===== src/rtl/dm_dmi_regs_pkg.sv =====
// dm_dmi_regs_pkg: shared types for the Debug Module DMI register target.
//   - DMI request/response structs exchanged with dmi_jtag
//   - op / resp encodings, DM register addresses
//   - bitfield views of dmcontrol, dmstatus and abstractcs
package dm_dmi_regs_pkg;

    typedef enum logic [1:0] {
        DTM_NOP   = 2'd0,
        DTM_READ  = 2'd1,
        DTM_WRITE = 2'd2,
        DTM_RSVD  = 2'd3
    } dtm_op_e;

    localparam logic [1:0] DTM_SUCCESS = 2'd0;
    localparam logic [1:0] DTM_ERR     = 2'd2;

    localparam logic [6:0] Data0      = 7'h04;
    localparam logic [6:0] DMControl  = 7'h10;
    localparam logic [6:0] DMStatus   = 7'h11;
    localparam logic [6:0] HartInfo   = 7'h12;
    localparam logic [6:0] AbstractCS = 7'h16;

    typedef struct packed {
        logic [6:0]  addr;
        dtm_op_e     op;
        logic [31:0] data;
    } dmi_req_t;

    typedef struct packed {
        logic [31:0] data;
        logic [1:0]  resp;
    } dmi_resp_t;

    typedef struct packed {
        logic        haltreq;
        logic        resumereq;
        logic [27:0] zero0;
        logic        ndmreset;
        logic        dmactive;
    } dmcontrol_t;

    typedef struct packed {
        logic [8:0] zero0;
        logic       impebreak;
        logic [9:0] zero1;
        logic       allrunning;
        logic       anyrunning;
        logic       allhalted;
        logic       anyhalted;
        logic       authenticated;
        logic [2:0] zero2;
        logic [3:0] version;
    } dmstatus_t;

    typedef struct packed {
        logic [2:0]  zero0;
        logic [4:0]  progbufsize;
        logic [10:0] zero1;
        logic        busy;
        logic        zero2;
        logic [2:0]  cmderr;
        logic [3:0]  zero3;
        logic [3:0]  datacount;
    } abstractcs_t;

    typedef enum logic {
        S_IDLE = 1'b0,
        S_RESP = 1'b1
    } dmi_state_e;

endpackage


===== src/rtl/dm_dmi_regs.sv =====
// dm_dmi_regs: DMI target of the Debug Module. Accepts one dmi_req_t at a
// time, executes it against data0..dataN / dmcontrol / dmstatus / hartinfo /
// abstractcs, and holds the dmi_resp_t until the requester takes it.
//
// Ports:
//   clk_i, rst_i                      clock, synchronous active-high reset
//   dmi_clear_i                       drops any pending response
//   dmi_req_i/_valid_i/_ready_o       request channel
//   dmi_resp_o/_valid_o/_ready_i      response channel
//   hart_halted_i                     hart status for dmstatus
//   auth_i                            authentication status
//   dmactive_o, ndmreset_o, haltreq_o dmcontrol levels
//   resumereq_o                       one-cycle resume pulse
//
// Build option: define DM_AUTHGATE_EN to gate all accesses except a dmstatus
// read on auth_i. Without it the DM always reports authenticated and auth_i
// is ignored.
module dm_dmi_regs
    import dm_dmi_regs_pkg::*;
#(
    parameter int unsigned DataCount = 2,
    parameter logic [3:0]  Version   = 4'd2
) (
    input  logic      clk_i,
    input  logic      rst_i,
    input  logic      dmi_clear_i,
    input  dmi_req_t  dmi_req_i,
    input  logic      dmi_req_valid_i,
    output logic      dmi_req_ready_o,
    output dmi_resp_t dmi_resp_o,
    output logic      dmi_resp_valid_o,
    input  logic      dmi_resp_ready_i,
    input  logic      hart_halted_i,
    input  logic      auth_i,
    output logic      dmactive_o,
    output logic      ndmreset_o,
    output logic      haltreq_o,
    output logic      resumereq_o
);

    dmi_state_e state_q, state_d;

    logic [DataCount-1:0][31:0] data_q;
    logic       dmactive_q, ndmreset_q, haltreq_q, resumereq_q;
    logic [2:0] cmderr_q;
    dmi_resp_t  resp_q, resp_d;

    logic        accept, gated, wr_en, auth_ok;
    logic [31:0] rdata;
    logic [31:0] wd;
    dmcontrol_t  dmc_rd;
    dmstatus_t   dms_rd;
    abstractcs_t acs_rd;

`ifdef DM_AUTHGATE_EN
    assign auth_ok = auth_i;
`else
    logic unused_auth;
    assign unused_auth = auth_i;
    assign auth_ok     = 1'b1;
`endif

    assign wd     = dmi_req_i.data;
    assign accept = dmi_req_valid_i & dmi_req_ready_o;

    // Unauthenticated: only a dmstatus read gets through, so the debugger
    // can still observe the authenticated bit.
    assign gated = !auth_ok && !(dmi_req_i.op == DTM_READ && dmi_req_i.addr == DMStatus);
    assign wr_en = accept && dmi_req_i.op == DTM_WRITE && !gated;

    // ---------------- state register ----------------
    always_ff @(posedge clk_i) begin
        if (rst_i) state_q <= S_IDLE;
        else       state_q <= state_d;
    end

    // ---------------- next state ----------------
    always_comb begin
        state_d = state_q;
        if (dmi_clear_i) begin
            state_d = S_IDLE;
        end else begin
            case (state_q)
                S_IDLE: if (dmi_req_valid_i)  state_d = S_RESP;
                S_RESP: if (dmi_resp_ready_i) state_d = S_IDLE;
                default: state_d = S_IDLE;
            endcase
        end
    end

    // ---------------- FSM outputs ----------------
    always_comb begin
        dmi_req_ready_o  = (state_q == S_IDLE) && !dmi_clear_i;
        dmi_resp_valid_o = (state_q == S_RESP);
    end

    // ---------------- read decode ----------------
    always_comb begin
        dmc_rd           = '0;
        dmc_rd.dmactive  = dmactive_q;
        dmc_rd.ndmreset  = ndmreset_q;
        dmc_rd.haltreq   = haltreq_q;

        dms_rd               = '0;
        dms_rd.version       = Version;
        dms_rd.authenticated = auth_ok;
        dms_rd.anyhalted     = hart_halted_i;
        dms_rd.allhalted     = hart_halted_i;
        dms_rd.anyrunning    = !hart_halted_i;
        dms_rd.allrunning    = !hart_halted_i;

        acs_rd           = '0;
        acs_rd.datacount = 4'(DataCount);
        acs_rd.cmderr    = cmderr_q;

        rdata = '0;
        case (dmi_req_i.addr)
            DMControl:  rdata = dmc_rd;
            DMStatus:   rdata = dms_rd;
            HartInfo:   rdata = '0;
            AbstractCS: rdata = acs_rd;
            default: begin
                for (int i = 0; i < DataCount; i++)
                    if (dmi_req_i.addr == 7'(Data0 + 7'(i))) rdata = data_q[i];
            end
        endcase
    end

    always_comb begin
        resp_d = '{data: 32'h0, resp: DTM_SUCCESS};
        case (dmi_req_i.op)
            DTM_READ: resp_d.data = gated ? 32'h0 : rdata;
            DTM_RSVD: resp_d.resp = DTM_ERR;
            default:  ;
        endcase
    end

    // ---------------- register file ----------------
    always_ff @(posedge clk_i) begin
        if (rst_i) begin
            data_q      <= '0;
            dmactive_q  <= 1'b0;
            ndmreset_q  <= 1'b0;
            haltreq_q   <= 1'b0;
            resumereq_q <= 1'b0;
            cmderr_q    <= '0;
            resp_q      <= '0;
        end else begin
            resumereq_q <= 1'b0;
            if (accept) resp_q <= resp_d;

            // dmactive low keeps the rest of the DM in reset.
            if (!dmactive_q) begin
                data_q     <= '0;
                cmderr_q   <= '0;
                ndmreset_q <= 1'b0;
                haltreq_q  <= 1'b0;
            end

            if (wr_en) begin
                if (dmi_req_i.addr == DMControl) begin
                    dmactive_q <= wd[0];
                    if (dmactive_q) begin
                        ndmreset_q  <= wd[0] & wd[1];
                        haltreq_q   <= wd[0] & wd[31];
                        // haltreq wins over a simultaneous resumereq
                        resumereq_q <= wd[0] & wd[30] & ~wd[31];
                    end
                end else if (dmactive_q) begin
                    if (dmi_req_i.addr == AbstractCS)
                        cmderr_q <= cmderr_q & ~wd[10:8];
                    for (int i = 0; i < DataCount; i++)
                        if (dmi_req_i.addr == 7'(Data0 + 7'(i))) data_q[i] <= wd;
                end
            end
        end
    end

    assign dmi_resp_o  = resp_q;
    assign dmactive_o  = dmactive_q;
    assign ndmreset_o  = ndmreset_q;
    assign haltreq_o   = haltreq_q;
    assign resumereq_o = resumereq_q;

endmodule


===== config.mk =====
export PLATFORM = asap7
export DESIGN_NAME = dm_dmi_regs
export DESIGN_NICKNAME = d
export VERILOG_FILES = /design/src/rtl/dm_dmi_regs_pkg.sv /design/src/rtl/dm_dmi_regs.sv
export SDC_FILE = /design/constraint.sdc
export NUM_CORES = 1
export LEC_CHECK = 0
export ABC_AREA = 1
export BUFFER_PORTS_ARGS = -buffer_cell BUFx2_ASAP7_75t_R
export CAP_MARGIN = 20
export CORE_AREA = 1 1 14 14.2
export CORNER = WC
export DETAILED_ROUTE_END_ITERATION = 12
export DIE_AREA = 0 0 15 15.2
export PLACE_DENSITY = 0.75
export SYNTH_ARGS = -nofsm -noshare
export SYNTH_HDL_FRONTEND = slang
export SYNTH_SLANG_ARGS = --single-unit

===== constraint.sdc =====
# times in ps, capacitances in fF
create_clock -name clk_i -period 480 [get_ports clk_i]
set_input_delay 48 -clock clk_i [delete_from_list [all_inputs] [get_ports clk_i]]
set_output_delay 48 -clock clk_i [all_outputs]
set_load 2 [all_outputs]

===== asap7_excerpts/config.mk =====
# From asap7/config.mk (excerpt)
# A value set with ?= is a default, which the design's own settings replace.
export DONT_USE_CELLS          = *x1p*_ASAP7* *xp*_ASAP7*
export DONT_USE_CELLS          += SDF* ICG*
export IO_PLACER_H             ?= M4
export IO_PLACER_V             ?= M5
export MIN_ROUTING_LAYER       ?= M2
export MIN_CLK_ROUTING_LAYER   ?= M4
export MAX_ROUTING_LAYER       ?= M7

===== asap7_excerpts/tech.lef =====
# From asap7/lef/asap7_tech_1x_201209.lef (excerpt)
LAYER M2
  TYPE ROUTING ;
  DIRECTION HORIZONTAL ;
  WIDTH 0.018 ;
  PITCH 0.045 0.036 ;
END M2
LAYER M3
  TYPE ROUTING ;
  DIRECTION VERTICAL ;
  PITCH 0.036 ;
  WIDTH 0.018 ;
END M3
LAYER M4
  TYPE ROUTING ;
  DIRECTION HORIZONTAL ;
  PITCH 0.048 ;
  WIDTH 0.024 ;
END M4
LAYER M5
  TYPE ROUTING ;
  DIRECTION VERTICAL ;
  PITCH 0.048 ;
  WIDTH 0.024 ;
END M5
LAYER M6
  TYPE ROUTING ;
  DIRECTION HORIZONTAL ;
  PITCH 0.064 ;
  WIDTH 0.032 ;
END M6
LAYER M7
  TYPE ROUTING ;
  DIRECTION VERTICAL ;
  PITCH 0.064 ;
  WIDTH 0.032 ;
  TYPE ROUTING ;
  DIRECTION VERTICAL ;
END M7
# From asap7/lef/asap7sc7p5t_28_R_1x_220121a.lef (excerpt)
SITE asap7sc7p5t
  CLASS CORE ;
  SIZE 0.054 BY 0.270 ;
END asap7sc7p5t

===== asap7_excerpts/setRC.tcl =====
# From asap7/setRC.tcl (excerpt)
# kohm/um and fF/um, for estimates until the routed wires are extracted.
set_layer_rc -layer M2 -resistance 4.62311E-02 -capacitance 1.84542E-01
set_layer_rc -layer M3 -resistance 3.63251E-02 -capacitance 1.53955E-01
set_layer_rc -layer M4 -resistance 2.03083E-02 -capacitance 1.89434E-01
set_layer_rc -layer M5 -resistance 1.93005E-02 -capacitance 1.71593E-01
set_layer_rc -layer M6 -resistance 1.18619E-02 -capacitance 1.76146E-01
set_layer_rc -layer M7 -resistance 1.25311E-02 -capacitance 1.47030E-01
set_wire_rc -signal -resistance 3.23151E-02 -capacitance 1.73323E-01
set_wire_rc -clock -resistance 5.13971E-02 -capacitance 1.44549E-01

===== asap7_excerpts/cells.lib =====
/* Excerpt of the cell library that the flow read, with its values unchanged. Cells: for some kinds
   of gate, the type with the most total area after synthesis (run 1). Some cells of the worst setup
   path after synthesis (run 1) are included. Some of that path's arcs have their delay table, in
   full. Further tables are examples, with their first few index points only. Units and nominal
   conditions, the same in each file, are given once. Everything else is left out. */
/* asap7/lib/NLDM/asap7sc7p5t_AO_RVT_SS_nldm_211120.lib.gz */
library (asap7sc7p5t_AO_RVT_SS_nldm_211120) {
  delay_model : table_lookup;
  capacitive_load_unit (1,ff);
  leakage_power_unit : "1pW";
  time_unit : "1ps";
  voltage_unit : "1V";
  input_threshold_pct_fall : 50;
  input_threshold_pct_rise : 50;
  nom_temperature : 100;
  nom_voltage : 0.63;
  output_threshold_pct_fall : 50;
  output_threshold_pct_rise : 50;
  slew_lower_threshold_pct_fall : 10;
  slew_lower_threshold_pct_rise : 10;
  slew_upper_threshold_pct_fall : 90;
  slew_upper_threshold_pct_rise : 90;
  operating_conditions (PVT_0P63V_100C) {
    process : 1;
    temperature : 100;
    voltage : 0.63;
  }
  power_lut_template (power_template_7x7_x1) {
    variable_1 : input_transition_time;
    variable_2 : total_output_net_capacitance;
  }
  cell (AOI21x1_ASAP7_75t_R) {
    area : 0.11664;
    leakage_power () {
      value : 1808.77;
    }
    pin (Y) {
      direction : output;
      function : "(!A1 * !B) + (!A2 * !B)";
      internal_power () {
        related_pin : "B";
        when : "(!A1 * !A2)";
        rise_power (power_template_7x7_x1) {
          index_1 ("5, 10");
          index_2 ("0.36, 0.72");
          values ( \
            "0.200652, 0.203109", \
            "0.197194, 0.198497" \
          );
        }
      }
    }
    pin (A1) {
      direction : input;
      capacitance : 1.02945;
    }
    pin (A2) {
      direction : input;
      capacitance : 0.885352;
    }
    pin (B) {
      direction : input;
      capacitance : 1.06635;
    }
  }
}
/* asap7/lib/NLDM/asap7sc7p5t_INVBUF_RVT_SS_nldm_220122.lib.gz */
library (asap7sc7p5t_INVBUF_RVT_SS_nldm_211120) {
  lu_table_template (delay_template_7x7_x1) {
    variable_1 : input_net_transition;
    variable_2 : total_output_net_capacitance;
  }
  cell (BUFx2_ASAP7_75t_R) {
    area : 0.0729;
    pin (Y) {
      direction : output;
      function : "A";
      timing () {
        related_pin : "A";
        timing_sense : positive_unate;
        timing_type : combinational;
        cell_rise (delay_template_7x7_x1) {
          index_1 ("5, 10, 20, 40, 80, 160, 320");
          index_2 ("1.44, 2.88, 5.76, 11.52, 23.04, 46.08, 92.16");
          values ( \
            "24.4071, 29.7048, 39.3654, 58.0474, 95.0163, 168.819, 316.285", \
            "26.3042, 31.6256, 41.1868, 59.9505, 96.839, 170.67, 318.201", \
            "29.897, 35.1704, 44.8399, 63.53, 100.531, 174.337, 321.807", \
            "36.702, 41.9959, 51.6744, 70.2806, 107.291, 181.112, 328.579", \
            "46.8935, 52.3365, 62.1418, 80.8792, 117.768, 191.583, 339.081", \
            "60.9308, 66.7068, 76.5867, 95.437, 132.318, 205.994, 353.48", \
            "79.8397, 86.3696, 96.8407, 115.442, 152.355, 226.391, 373.977" \
          );
        }
      }
    }
    pin (A) {
      direction : input;
      capacitance : 0.5065;
    }
  }
}
/* asap7/lib/NLDM/asap7sc7p5t_OA_RVT_SS_nldm_211120.lib.gz */
library (asap7sc7p5t_OA_RVT_SS_nldm_211120) {
  lu_table_template (delay_template_7x7_x1) {
    variable_1 : input_net_transition;
    variable_2 : total_output_net_capacitance;
  }
  cell (OA21x2_ASAP7_75t_R) {
    area : 0.10206;
    pin (Y) {
      direction : output;
      function : "(A1 * B) + (A2 * B)";
      timing () {
        related_pin : "A2";
        timing_sense : positive_unate;
        timing_type : combinational;
        cell_rise (delay_template_7x7_x1) {
          index_1 ("5, 10, 20, 40, 80, 160, 320");
          index_2 ("1.44, 2.88, 5.76, 11.52, 23.04, 46.08, 92.16");
          values ( \
            "29.5848, 35.3592, 45.4641, 64.3641, 101.466, 175.329, 322.85", \
            "31.1378, 36.9426, 47.0642, 66.0335, 103.02, 176.994, 324.393", \
            "34.4244, 40.1702, 50.2731, 69.1992, 106.305, 180.182, 327.698", \
            "40.7443, 46.4653, 56.5357, 75.4078, 112.544, 186.43, 333.962", \
            "50.5105, 56.3339, 66.6191, 85.5884, 122.577, 196.467, 344.012", \
            "64.0367, 69.9439, 80.5234, 99.415, 136.62, 210.302, 357.714", \
            "82.2653, 89.0499, 99.8085, 118.842, 156.047, 230.186, 377.94" \
          );
        }
      }
    }
    pin (A1) {
      direction : input;
      capacitance : 0.513005;
    }
    pin (A2) {
      direction : input;
      capacitance : 0.542924;
    }
    pin (B) {
      direction : input;
      capacitance : 0.531608;
    }
  }
  cell (OAI21x1_ASAP7_75t_R) {
    area : 0.11664;
    leakage_power () {
      value : 1909.21;
    }
    pin (Y) {
      direction : output;
      function : "(!A1 * !A2) + (!B)";
    }
    pin (A1) {
      direction : input;
      capacitance : 1.02824;
    }
    pin (A2) {
      direction : input;
      capacitance : 0.874367;
    }
    pin (B) {
      direction : input;
      capacitance : 1.16756;
    }
  }
}
/* asap7/lib/NLDM/asap7sc7p5t_SEQ_RVT_SS_nldm_220123.lib */
library (asap7sc7p5t_SEQ_RVT_SS_nldm_220123) {
  power_lut_template (passive_power_template_7x1) {
    variable_1 : input_transition_time;
  }
  cell (DFFHQNx1_ASAP7_75t_R) {
    area : 0.2916;
    leakage_power () {
      value : 3148.24;
    }
    pin (QN) {
      direction : output;
      function : "IQN";
    }
    pin (CLK) {
      direction : input;
      capacitance : 0.446638;
      internal_power () {
        when : "(!D * !QN)";
        fall_power (passive_power_template_7x1) {
          index_1 ("5, 10");
          values ( \
            "0.451302, 0.449199" \
          );
        }
      }
    }
    pin (D) {
      direction : input;
      capacitance : 0.524726;
    }
    ff (IQN,IQNN) {
      clocked_on : "CLK";
      next_state : "!D";
    }
  }
}
/* asap7/lib/NLDM/asap7sc7p5t_SIMPLE_RVT_SS_nldm_211120.lib.gz */
library (asap7sc7p5t_SIMPLE_RVT_SS_nldm_211120) {
  lu_table_template (delay_template_7x7_x1) {
    variable_1 : input_net_transition;
    variable_2 : total_output_net_capacitance;
  }
  cell (NOR2x2_ASAP7_75t_R) {
    area : 0.1458;
    pin (Y) {
      direction : output;
      function : "(!A * !B)";
      timing () {
        related_pin : "B";
        timing_sense : negative_unate;
        timing_type : combinational;
        cell_fall (delay_template_7x7_x1) {
          index_1 ("5, 10, 20, 40, 80, 160, 320");
          index_2 ("1.44, 2.88, 5.76, 11.52, 23.04, 46.08, 92.16");
          values ( \
            "10.3059, 13.9895, 21.1008, 35.1225, 63.0514, 118.84, 230.519", \
            "12.0117, 15.7406, 22.9417, 36.9486, 64.8714, 120.69, 232.24", \
            "15.6109, 19.4243, 26.5561, 40.7421, 68.6444, 124.404, 235.833", \
            "20.764, 25.9905, 34.0992, 48.1849, 76.2921, 132.044, 243.336", \
            "28.0662, 35.3628, 46.5631, 63.4651, 91.5749, 147.092, 258.34", \
            "38.5984, 48.7032, 64.3616, 87.7314, 122.444, 178.716, 288.761", \
            "54.1154, 67.5355, 89.3344, 121.215, 169.709, 239.811, 352.845" \
          );
        }
      }
    }
    pin (A) {
      direction : input;
      capacitance : 1.81013;
    }
    pin (B) {
      direction : input;
      capacitance : 1.92722;
    }
  }
}

Yosys cells after proc, flatten, opt, wreduce, memory -nomap -nowiden
Index checks and enable logic that the tools add are counted. W data, S select, Z words.

Word-level logic and storage cells: 65. Bits in read-only memories: 0. Register bits: 106. Bits in latches: 0. Input bits: 48. Output and inout bits: 40. Memories: 0. Bits in writable memories: 0.

Multipliers: 0. $add $sub $neg: 0. Reduce and logical (&&, ||, !) cells: 7. Magnitude comparators: 0. Equality and inequality tests: 9. Div/mod/pow operators: 0. Muxes and demuxes: 27. Shift-type cells: 0. Bitwise logic cells: 12.

Operators with widths (count): $mux W64 (4); $mux W32 (5); $pmux W32 S4 (1); $eq A7 B5 Y1 const B (4); $mux W3 (5); $eq A7 B3 Y1 const B (2); $mux W1 (10); $and A1 B1 Y1 (5); $not A1 Y1 (5); $eq A2 B2 Y1 const B (2); $reduce_or A4 Y1 (1); $and A3 B3 Y3 (1); $not A3 Y3 (1); $eq A2 B1 Y1 const B (1); $logic_and A1 B1 Y1 (2); $logic_not A1 Y1 (2); $mux W2 (1); $pmux W1 S2 (1); $reduce_and A2 Y1 (1); $reduce_or A2 Y1 (1).

Logic depth before layout (Yosys ltp)
Gate-level depths: netlist (run 1).

Word-level depth: 6. Gate-level depth with buffers: 9. Depth with buffers taken out: 8.

Worst setup path before layout (run 1)
No wires, ideal clock.

Path type: register to register. Start: register state_q, in the netlist dmi_resp_valid_o. End: register data_q[11] (netlist name). Path slack: 67.4 ps. Data required time: 451.6 ps. Clock period less this slack: 412.6 ps. Buffers on the path: 1. Library setup time: 28.4 ps. Arrival time: 384.2 ps. Cell stages (with the launch flop): 8. Cells stage by stage: DFFHQNx1 -> NAND2x2 -> NOR2x2 -> NAND2x2 -> NOR2x2 -> NAND2x2 -> BUFx2 -> OA21x2.

Longest elaborated chain between the ends: 5.

RTL lines: start, declared (RTL line dm_dmi_regs.sv:41) `dmi_state_e state_q, state_d;`; start signal, assigned (RTL line dm_dmi_regs.sv:74) `else state_q <= state_d;`; $not A1 Y1; $logic_and A1 B1 Y1 (RTL line dm_dmi_regs.sv:93) `dmi_req_ready_o = (state_q == S_IDLE) && !dmi_clear_i;`; $and A1 B1 Y1 (RTL line dm_dmi_regs.sv:64) `assign accept = dmi_req_valid_i & dmi_req_ready_o;`; $logic_and A1 B1 Y1 (RTL line dm_dmi_regs.sv:69) `assign wr_en = accept && dmi_req_i.op == DTM_WRITE && !gated;`; $mux W64 (RTL line dm_dmi_regs.sv:160) `if (wr_en) begin`; end signal, assigned by index (RTL line dm_dmi_regs.sv:173) `if (dmi_req_i.addr == 7'(Data0 + 7'(i))) data_q[i] <= wd;`; end, declared (RTL line dm_dmi_regs.sv:43) `logic [DataCount-1:0][31:0] data_q;`.

Every way passes these cells. A chain may end at the register's enable or synchronous reset.

Final worst setup path (run 1)
Start: register state_q, in the netlist dmi_resp_valid_o. End: register data_q[47] (netlist name).

The elaborated chain is that of the path after synthesis.

Cells and area after synthesis (run 1), for the excerpt's cell types
Instances and area: DFFHQNx1 (count 105, total area 30.618 um2); AOI21x1 (count 99, total area 11.547 um2); OAI21x1 (count 57, total area 6.648 um2); OA21x2 (count 40, total area 4.082 um2); BUFx2 (count 24, total area 1.750 um2); NOR2x2 (count 5, total area 0.729 um2); types not in the excerpt (19) (count 216, total area 18.502 um2); all cells (count 546, total area 73.877 um2).

Cell delays on the worst setup path before layout (run 1)
No wires, ideal clock.

Path type: register to register. Launch clock arrival: 0.0 ps.

Arcs: DFFHQNx1 (pins CLK -> QN, edge in and out rise -> fall, input slew 0.0 ps, fanout 3, load capacitance 3.33 fF, arc delay 91.5 ps, arrival at the output 91.5 ps); NAND2x2 (pins A -> Y, edge in and out fall -> rise, input slew 59.1 ps, fanout 2, load capacitance 3.09 fF, arc delay 38.7 ps, arrival at the output 130.1 ps); NOR2x2 (pins B -> Y, edge in and out rise -> fall, input slew 43.3 ps, fanout 7, load capacitance 7.19 fF, arc delay 38.7 ps, arrival at the output 168.8 ps); NAND2x2 (pins B -> Y, edge in and out fall -> rise, input slew 44.8 ps, fanout 4, load capacitance 3.35 fF, arc delay 32.4 ps, arrival at the output 201.2 ps); NOR2x2 (pins A -> Y, edge in and out rise -> fall, input slew 37.4 ps, fanout 5, load capacitance 6.12 fF, arc delay 35.7 ps, arrival at the output 237.0 ps); NAND2x2 (pins B -> Y, edge in and out fall -> rise, input slew 42.3 ps, fanout 10, load capacitance 7.62 fF, arc delay 46.3 ps, arrival at the output 283.3 ps); BUFx2 (pins A -> Y, edge in and out rise -> rise, input slew 66.8 ps, fanout 10, load capacitance 6.46 fF, arc delay 61.0 ps, arrival at the output 344.2 ps); OA21x2 (pins A2 -> Y, edge in and out rise -> rise, input slew 52.0 ps, fanout 1, load capacitance 0.52 fF, arc delay 40.0 ps, arrival at the output 384.2 ps).

Arrival time: 384.2 ps. Data required time: 451.6 ps. Path slack: 67.4 ps.

==> metrics.md, run 1 <==
| Metric | Value |
|---|---|
| Outcome | complete, no violations |
| WL per Instance | 1.862 microns |
| Routed vias/inst | 6.724 |
| Most frequent cells after synthesis | DFFHQNx1, AOI21x1, OAI21x1 |
| Total setup buffers inserted after CTS | 0 |
| Slew headroom | roughly 18% |
| Setup WS post-layout | 24.49 ps |
| Net load switching power | between 0.07 and 0.08 mW |
| Unrepaired setup endpoints after global routing | no |
| Layout net count | 704 |
| First-pass GRT wire length | 2.311 mm |
| Most common cell in the netlist | DFFHQNx1 |
| Hold_ws | approximately 7 ps |
| Synth Warn # | 1 |
| Synth Flop Type | DFFHQNx1 |
| Final Max Slew Viols | 0 |
| Final wirelength | 1.408 mm |
| Leakage dissipation | 1001 nW |
| Via count | 5,083 |
| Cell row count | 48 |
| Setup TNS | 0 ps |
| Largest fanout on the critical path | 26 |
| Setup crit end kind | register |
| Grt ovf | 0 |
| Power per cell area | 4080 nW/um^2 |
| Async set or reset register ratio after synthesis | 0% |
| Wire length on M2 | 512 microns |
| MaxCap Viol Count | 0 |
| Setup crit start kind | register |
| Placed cell area | 81.28 sq um |
| Top cells by area, synth | DFFHQNx1, AOI21x1, OAI21x1, NOR2x1, OA21x2 |
| Gpl congestion | 0.5239 |
| Chip height | 15.20 microns |
| Initial DRC count | 56 |
| Pre-CTS setup slack | 40.86 ps |
| Crit Path Class | register to register |
| Syn avg cell area | 0.1353 sq um |
| Starting Density | 43.98% |
| Post-synth cell types | 25 |
| M3 wire length | about 730 microns |
| Crit path DAT | approximately 530 ps |
| Worst-path clk slew | 42 ps |
| Post-synthesis instance total | approximately 550 |
| H-Tree Depth | 3 |
| Post-route ant nets | 0 |
| Class of the worst hold path | primary input to register |
| Worst Skew | 6.592 ps |
| Bufs on Longest Clock Path | 2 |
| Logic gate share of total power | 7.3% |
| Seq/Total Area, Yosys | 41.44% |
| Final setup vio count | 0 |
| Number of diodes | 0 |
| GRT Overall Usage | 7.931% |
| Fill cells | 837 |
| I/O Buffers | 85 |
| Yosys reg bits | between 100 and 150 |
| Core Area | 168.0 sq um |
| Int Power | 0.2724 mW |
| Mapped Area | 73.88 sq um |
| Synth top area share | 41.44% |
| DR WL M4 | 95 microns |
| Sequential Power Share | 57.8% |
| Share of cells above drive strength 1 | between 30% and 40% |
| Count of clock tree sinks | around 110 |
| Post-route cell area | approximately 86 sq um |
| Drt drc | 0 |
| DPL Wire Length | 1.004 mm |
| Total power | 0.3511 mW |
| Area Growth Syn to Fin | 16.48% |
| CTS tree | built |
| CTS Root Cell | BUFx4 |
| Synth area leader | DFFHQNx1 |
| FMAX | 2.195 GHz |
| TritonRoute pass-1 iters | 3 |
| Final period utilization | 94.90% |
| Largest net degree at the start of global routing | 42 |
| Worst-skew pair later-pin latency | slightly below 100 ps |
| Worst Tran Pin Value | 262.4 ps |
| Die area | 228.0 sq um |
| Fin. Hold Viols | 0 |
| Final Critical Period | around 460 ps |
| Clock power share | 34.9% |
| Die W | 15 microns |
| Maximum VDD drop | 1.493 mV |
| CP required | between 500 and 600 ps |
| Total CTS buffers | 9 |
| Io pins | 88 |
| Synthesized Nets | 594 |
| Vias in the first global route | 4,955 |
| Net Sw Frac | 22.14% |
==> power groups by stage <==
| stage | registers, mW | clock network (mW) | logic (mW) |
|---|---|---|---|
| 3_5_place_dp | 0.212 | 0 | 0.0215 |
| 6_report | 0.203 | 0.122 | 0.0256 |
| 5_1_grt | 0.203 | 0.130 | 0.0269 |
| 4_1_cts | 0.203 | 0.124 | 0.0257 |
| 3_3_place_gp | 0.212 | 0 | 0.0213 |
| 2_1_floorplan | 0.212 | 0 | 0.0117 |
==> what timing repair did <==
| item | 4_1_cts | 5_1_grt |
|---|---|---|
| gates resized for setup | 0 | 1 |
| hold endpoints to repair | 70 | 0 |
| setup endpoints to repair | 0 | 1 |
| hold buffers | 38 | 0 |
==> through the flow <==
step | instances | util, %
5_1_grt | 756 | 51.23
3_5_place_dp | 703 | 48.39
4_1_cts | 756 | 51.22
6_report | 756 | 51.23
2_1_floorplan | 546 | -
3_3_place_gp | 703 | 48.39
==> layer usage <==
metal	part of all wire [%]	GRT usage, %	vias up
M1	-	-	2039
M2	36	16.39	2762
M3	52	16.82	210
M4	6.7	2.061	72
M5	4.6	3.279	0
M6	0	0	0
M7	0	0	-
==> final timing paths <==
| kind | startpoint | end | slack, ps | cells after the start |
|---|---|---|---|---|
| worst max-delay path | dmi_resp_valid_o | data_q[47] | 24 | 8 |
| worst min-delay path | hart_halted_i | dmi_resp_o[12] | 7 | 4 |
| worst max register to register | dmi_resp_valid_o | data_q[47] | 24 | 8 |
| worst min register to register | data_q[16] | data_q[16] | 81 | 1 |
==> logic make-up after synthesis <==
| kind of cell | Yosys count | share of synthesized area, % |
|---|---|---|
| AO/OA/AOI/OAI | 240 | 36.51 |
| flip-flops | 105 | 41.44 |
| other | 1 | 0.05921 |
| buffers and inverters | 93 | 7.440 |
| AND/OR/NAND/NOR | 107 | 14.55 |
==> cell usage in the layout, fill, tap and decap left out <==
cell,Yosys,final
BUFx2,24,125
DFFHQNx1,105,105
AOI21x1,99,99
OAI21x1,57,57
INVx1,55,53
NOR2x1,52,52
OA21x2,40,40
AO21x1,30,30
NAND2x1,23,23
OAI22x1,13,13
BUFx4,0,9
AND3x1,8,8
BUFx3,8,6
NOR3x1,5,5
NAND2x2,5,5
NOR2x2,5,5
BUFx6f,0,4
NAND3x1,3,3
BUFx4f,3,3
INVx2,1,2
AND2x2,2,2
OR3x1,2,2
BUFx5,2,2
NAND3x2,1,1
INVx3,0,1
AOI211x1,1,1
AND4x1,1,1
TIELOx1,1,1
BUFx24,0,1
BUFx10,0,1
==> cell type report <==
class | instances | area, sq um | area share [%]
Clock buffer | 15 | 1.983 | 2.304
Inverter | 56 | 2.508 | 2.914
Multi-Input combinational cell | 347 | 37.72 | 43.83
Sequential cell | 105 | 30.62 | 35.58
Tap cell | 96 | 2.799 | 3.253
Tie cell | 1 | 0.04374 | 0.05083
Timing Repair Buffer | 136 | 10.38 | 12.06
==> flip-flops by register name, indices dropped and copies added (netlist names) <==
name,cells
data_q,64
dmi_resp_valid_o,1
dmactive_o,1
dmi_resp_o,33
haltreq_o,1
ndmreset_o,1
resumereq_o,1
cmderr_q,3
==> worst max-delay path, stage by stage, from the launching register on <==
cell and delay [ps]:
DFFHQNx1 108, NAND2x2 41, NOR2x2 28, NAND2x2 29, NOR2x2 38, NAND2x2 57
BUFx6f 63, OAI21x1 27, AOI21x1 25
Note: power is estimated with default switching activity, not from simulation.
==> inputs of run 2 (changes only) <==
--- a/config.mk
+++ b/config.mk
@@ -12,6 +12,7 @@
 export CORNER = WC
 export DETAILED_ROUTE_END_ITERATION = 12
 export DIE_AREA = 0 0 15 15.2
+export GPL_TIMING_DRIVEN = 0
 export PLACE_DENSITY = 0.75
 export SYNTH_ARGS = -nofsm -noshare
 export SYNTH_HDL_FRONTEND = slang
==> run 2 against run 1 <==
  * Total power increased by 3.8%
  * Clock-buffer cell count unchanged
  * Utilization increased by 1.2 points
  * Non-clock buffer count increased by 25
  * Global-route usage increased by 0.55 points
  * Combinational power increased by 3%
  * Wire length increased by 9.3%
  * First-iteration DRC count increased by 64%
  * Worst hold slack improved by 0.20 ps
  * Setup slack got worse by 8.5 ps
  * Critical path type unchanged
  * Largest cell class unchanged
  * Highest routed layer unchanged
==> metrics.md, run 2 (same netlist as run 1, synthesis figures left out) <==
| Metric | Value |
|---|---|
| Outcome | complete, no violations |
| Setup crit end kind | register |
| Total CTS buffers | 9 (unchanged) |
| Placed cell area | 82.80 sq um (+1.9%) |
| Maximum VDD drop | 2.283 mV (+53%) |
| Final wirelength | 1.539 mm (+9.3%) |
| TritonRoute pass-1 iters | 4 (+1) |
| Setup WS post-layout | 15.97 ps (-8.516 ps) |
| Fin. Hold Viols | 0 (unchanged) |
| H-Tree Depth | 3 (unchanged) |
| Vias in the first global route | 5,131 (+3.6%) |
| Worst Tran Pin Value | 163.4 ps (-98.96 ps) |
| Cell row count | 48 (unchanged) |
| Initial DRC count | 92 (+64%) |
| DPL Wire Length | 1.198 mm (+19%) |
| Setup crit start kind | register |
| Non-filler cells, final | 782 (+3.4%) |
| Bufs on Longest Clock Path | 2 (unchanged) |
| Starting Density | 43.98% (unchanged) |
| First-pass GRT wire length | 2.460 mm (+6.4%) |
| Worst-path clk slew | 46 ps (+5 ps) |
| Final period utilization | 96.67% (+1.8 points) |
| Gpl congestion | 0.5597 (+6.8%) |
| Crit path DAT | 541 ps (+13 ps) |
| Final setup vio count | 0 (unchanged) |
| CTS tree | built |
| Core Area | 168.0 sq um (unchanged) |
| Crit Path Class | register to register |
| Placed cell count | 726 (+3.3%) |
| Leakage dissipation | 1041 nW (+4.0%) |
| Io pins | 88 (unchanged) |
| Count of clock tree sinks | 105 (unchanged) |
| Worst-skew pair later-pin latency | 99 ps (+2 ps) |
| Worst Skew | 8.069 ps (+1.477 ps) |
| CP required | 557 ps (+4 ps) |
| Die W | 15 microns (unchanged) |
| Final Critical Period | 464.0 ps (+8.516 ps) |
| Class of the worst hold path | primary input to register |
| WL per Instance | 1.968 microns (+5.7%) |
| Power per cell area | 4139 nW/um^2 (+1.5%) |
| I/O Buffers | 84 (-1.2%) |
| Drt drc | 0 (unchanged) |
| Final Max Slew Viols | 0 (unchanged) |
| Layout net count | 729 (+3.6%) |
| FMAX | 2.155 GHz (-1.8%) |
| Most frequent cells in the layout | BUFx2, DFFHQNx1, AOI21x1 |
| Slew headroom | 48.94% (+31 points) |
| Grt ovf | 0 (unchanged) |
| Number of diodes | 0 (unchanged) |
| Max FFs per register | 64 (unchanged) |
| Die area | 228.0 sq um (unchanged) |
| MaxCap Viol Count | 0 (unchanged) |
| CTS Root Cell | BUFx4 |
| Post-route cell area | 88.05 sq um (+2.3%) |
| Setup TNS | 0 ps (unchanged) |
| GRT Overall Usage | 8.484% (+0.55 points) |
| Largest net degree at the start of global routing | 17 (-60%) |
| Post-route ant nets | 0 (unchanged) |
| Unrepaired setup endpoints after global routing | no |
| Biggest register | data_q |
| Most common cell after layout, fill and taps aside | BUFx2 |
| Area Growth Syn to Fin | 19.18% |
| Routed vias/inst | 6.716 (-0.11%) |
| Chip height | 15.20 microns (unchanged) |
| Pre-CTS setup slack | 17.43 ps (-23.43 ps) |
| Largest fanout on the critical path | 10 (-62%) |
| Hold_ws | 7.093 ps (+0.2047 ps) |
| Via count | 5,252 (+3.3%) |
| Fill cells | 879 (+5.0%) |
| Share of cells above drive strength 1 | 33.67% (+2.3 points) |
==> run 2: final timing paths <==
| path | end | slack (ps) | startpoint | cells past startpoint |
|---|---|---|---|---|
| worst max-delay path | data_q[62] | 16 | dmi_resp_valid_o | 7 |
| worst min register to register | data_q[57] | 81 | data_q[57] | 1 |
| worst min-delay path | data_q[20] | 7 | dmi_req_i[20] | 4 |
| worst max register to register | data_q[62] | 16 | dmi_resp_valid_o | 7 |
==> run 2: metrics by stage <==
| step | power, mW | utilization [%] |
|---|---|---|
| floorplan | 0.2237 | - |
| global placement | 0.2340 | 49.30 |
| detailed placement | 0.2343 | 49.30 |
| CTS | 0.3652 | 52.29 |
| global route | 0.3734 | 52.42 |
| finish | 0.3645 | 52.42 |
==> run 2: final cells by class <==
cell class / instances / area, sq um / share of cell area (%)
Timing Repair Buffer: 124 / 9.040 / 10.27
Inverter: 56 / 2.464 / 2.798
Multi-Input combinational cell: 347 / 37.72 / 42.84
Buffer: 37 / 3.106 / 3.527
Clock buffer: 15 / 2.158 / 2.451
Tie cell: 1 / 0.04374 / 0.04968
Sequential cell: 105 / 30.62 / 34.77
Tap cell: 96 / 2.799 / 3.179
Clock inverter: 1 / 0.1021 / 0.1159
==> run 2: power breakdown <==
| part | switching [mW] | internal (mW) |
|---|---|---|
| clock | 0.0662 | 0.0689 |
| combinational | 0.0154 | 0.0103 |
| sequential | 0.000216 | 0.202 |
==> run 2: worst max-delay path, stage by stage (launching register included) <==
cell	delay (ps)
DFFHQNx1	111
NAND2x2	42
NOR2x2	42
NAND2x2	38
NOR2x2	39
NAND2x2	56
BUFx2	67
OA21x2	43
==> run 2: timing repair <==
action	in CTS	in global routing
setup endpoints to repair	0	19
hold endpoints to repair	72	4
setup buffers	0	0
hold buffers	38	2
resized for setup	0	4
==> run 2: metal layers <==
layer | part of all wire [%] | GRT usage, % | wire [microns] | up-vias
M1 | - | - | - | 2090
M6 | 0 | 0 | 0 | 0
M3 | 51 | 17.71 | 778 | 240
M7 | 0 | 0 | 0 | -
M5 | 3.8 | 2.808 | 59 | 0
M4 | 6.0 | 1.889 | 92 | 70
M2 | 40 | 18.76 | 609 | 2852
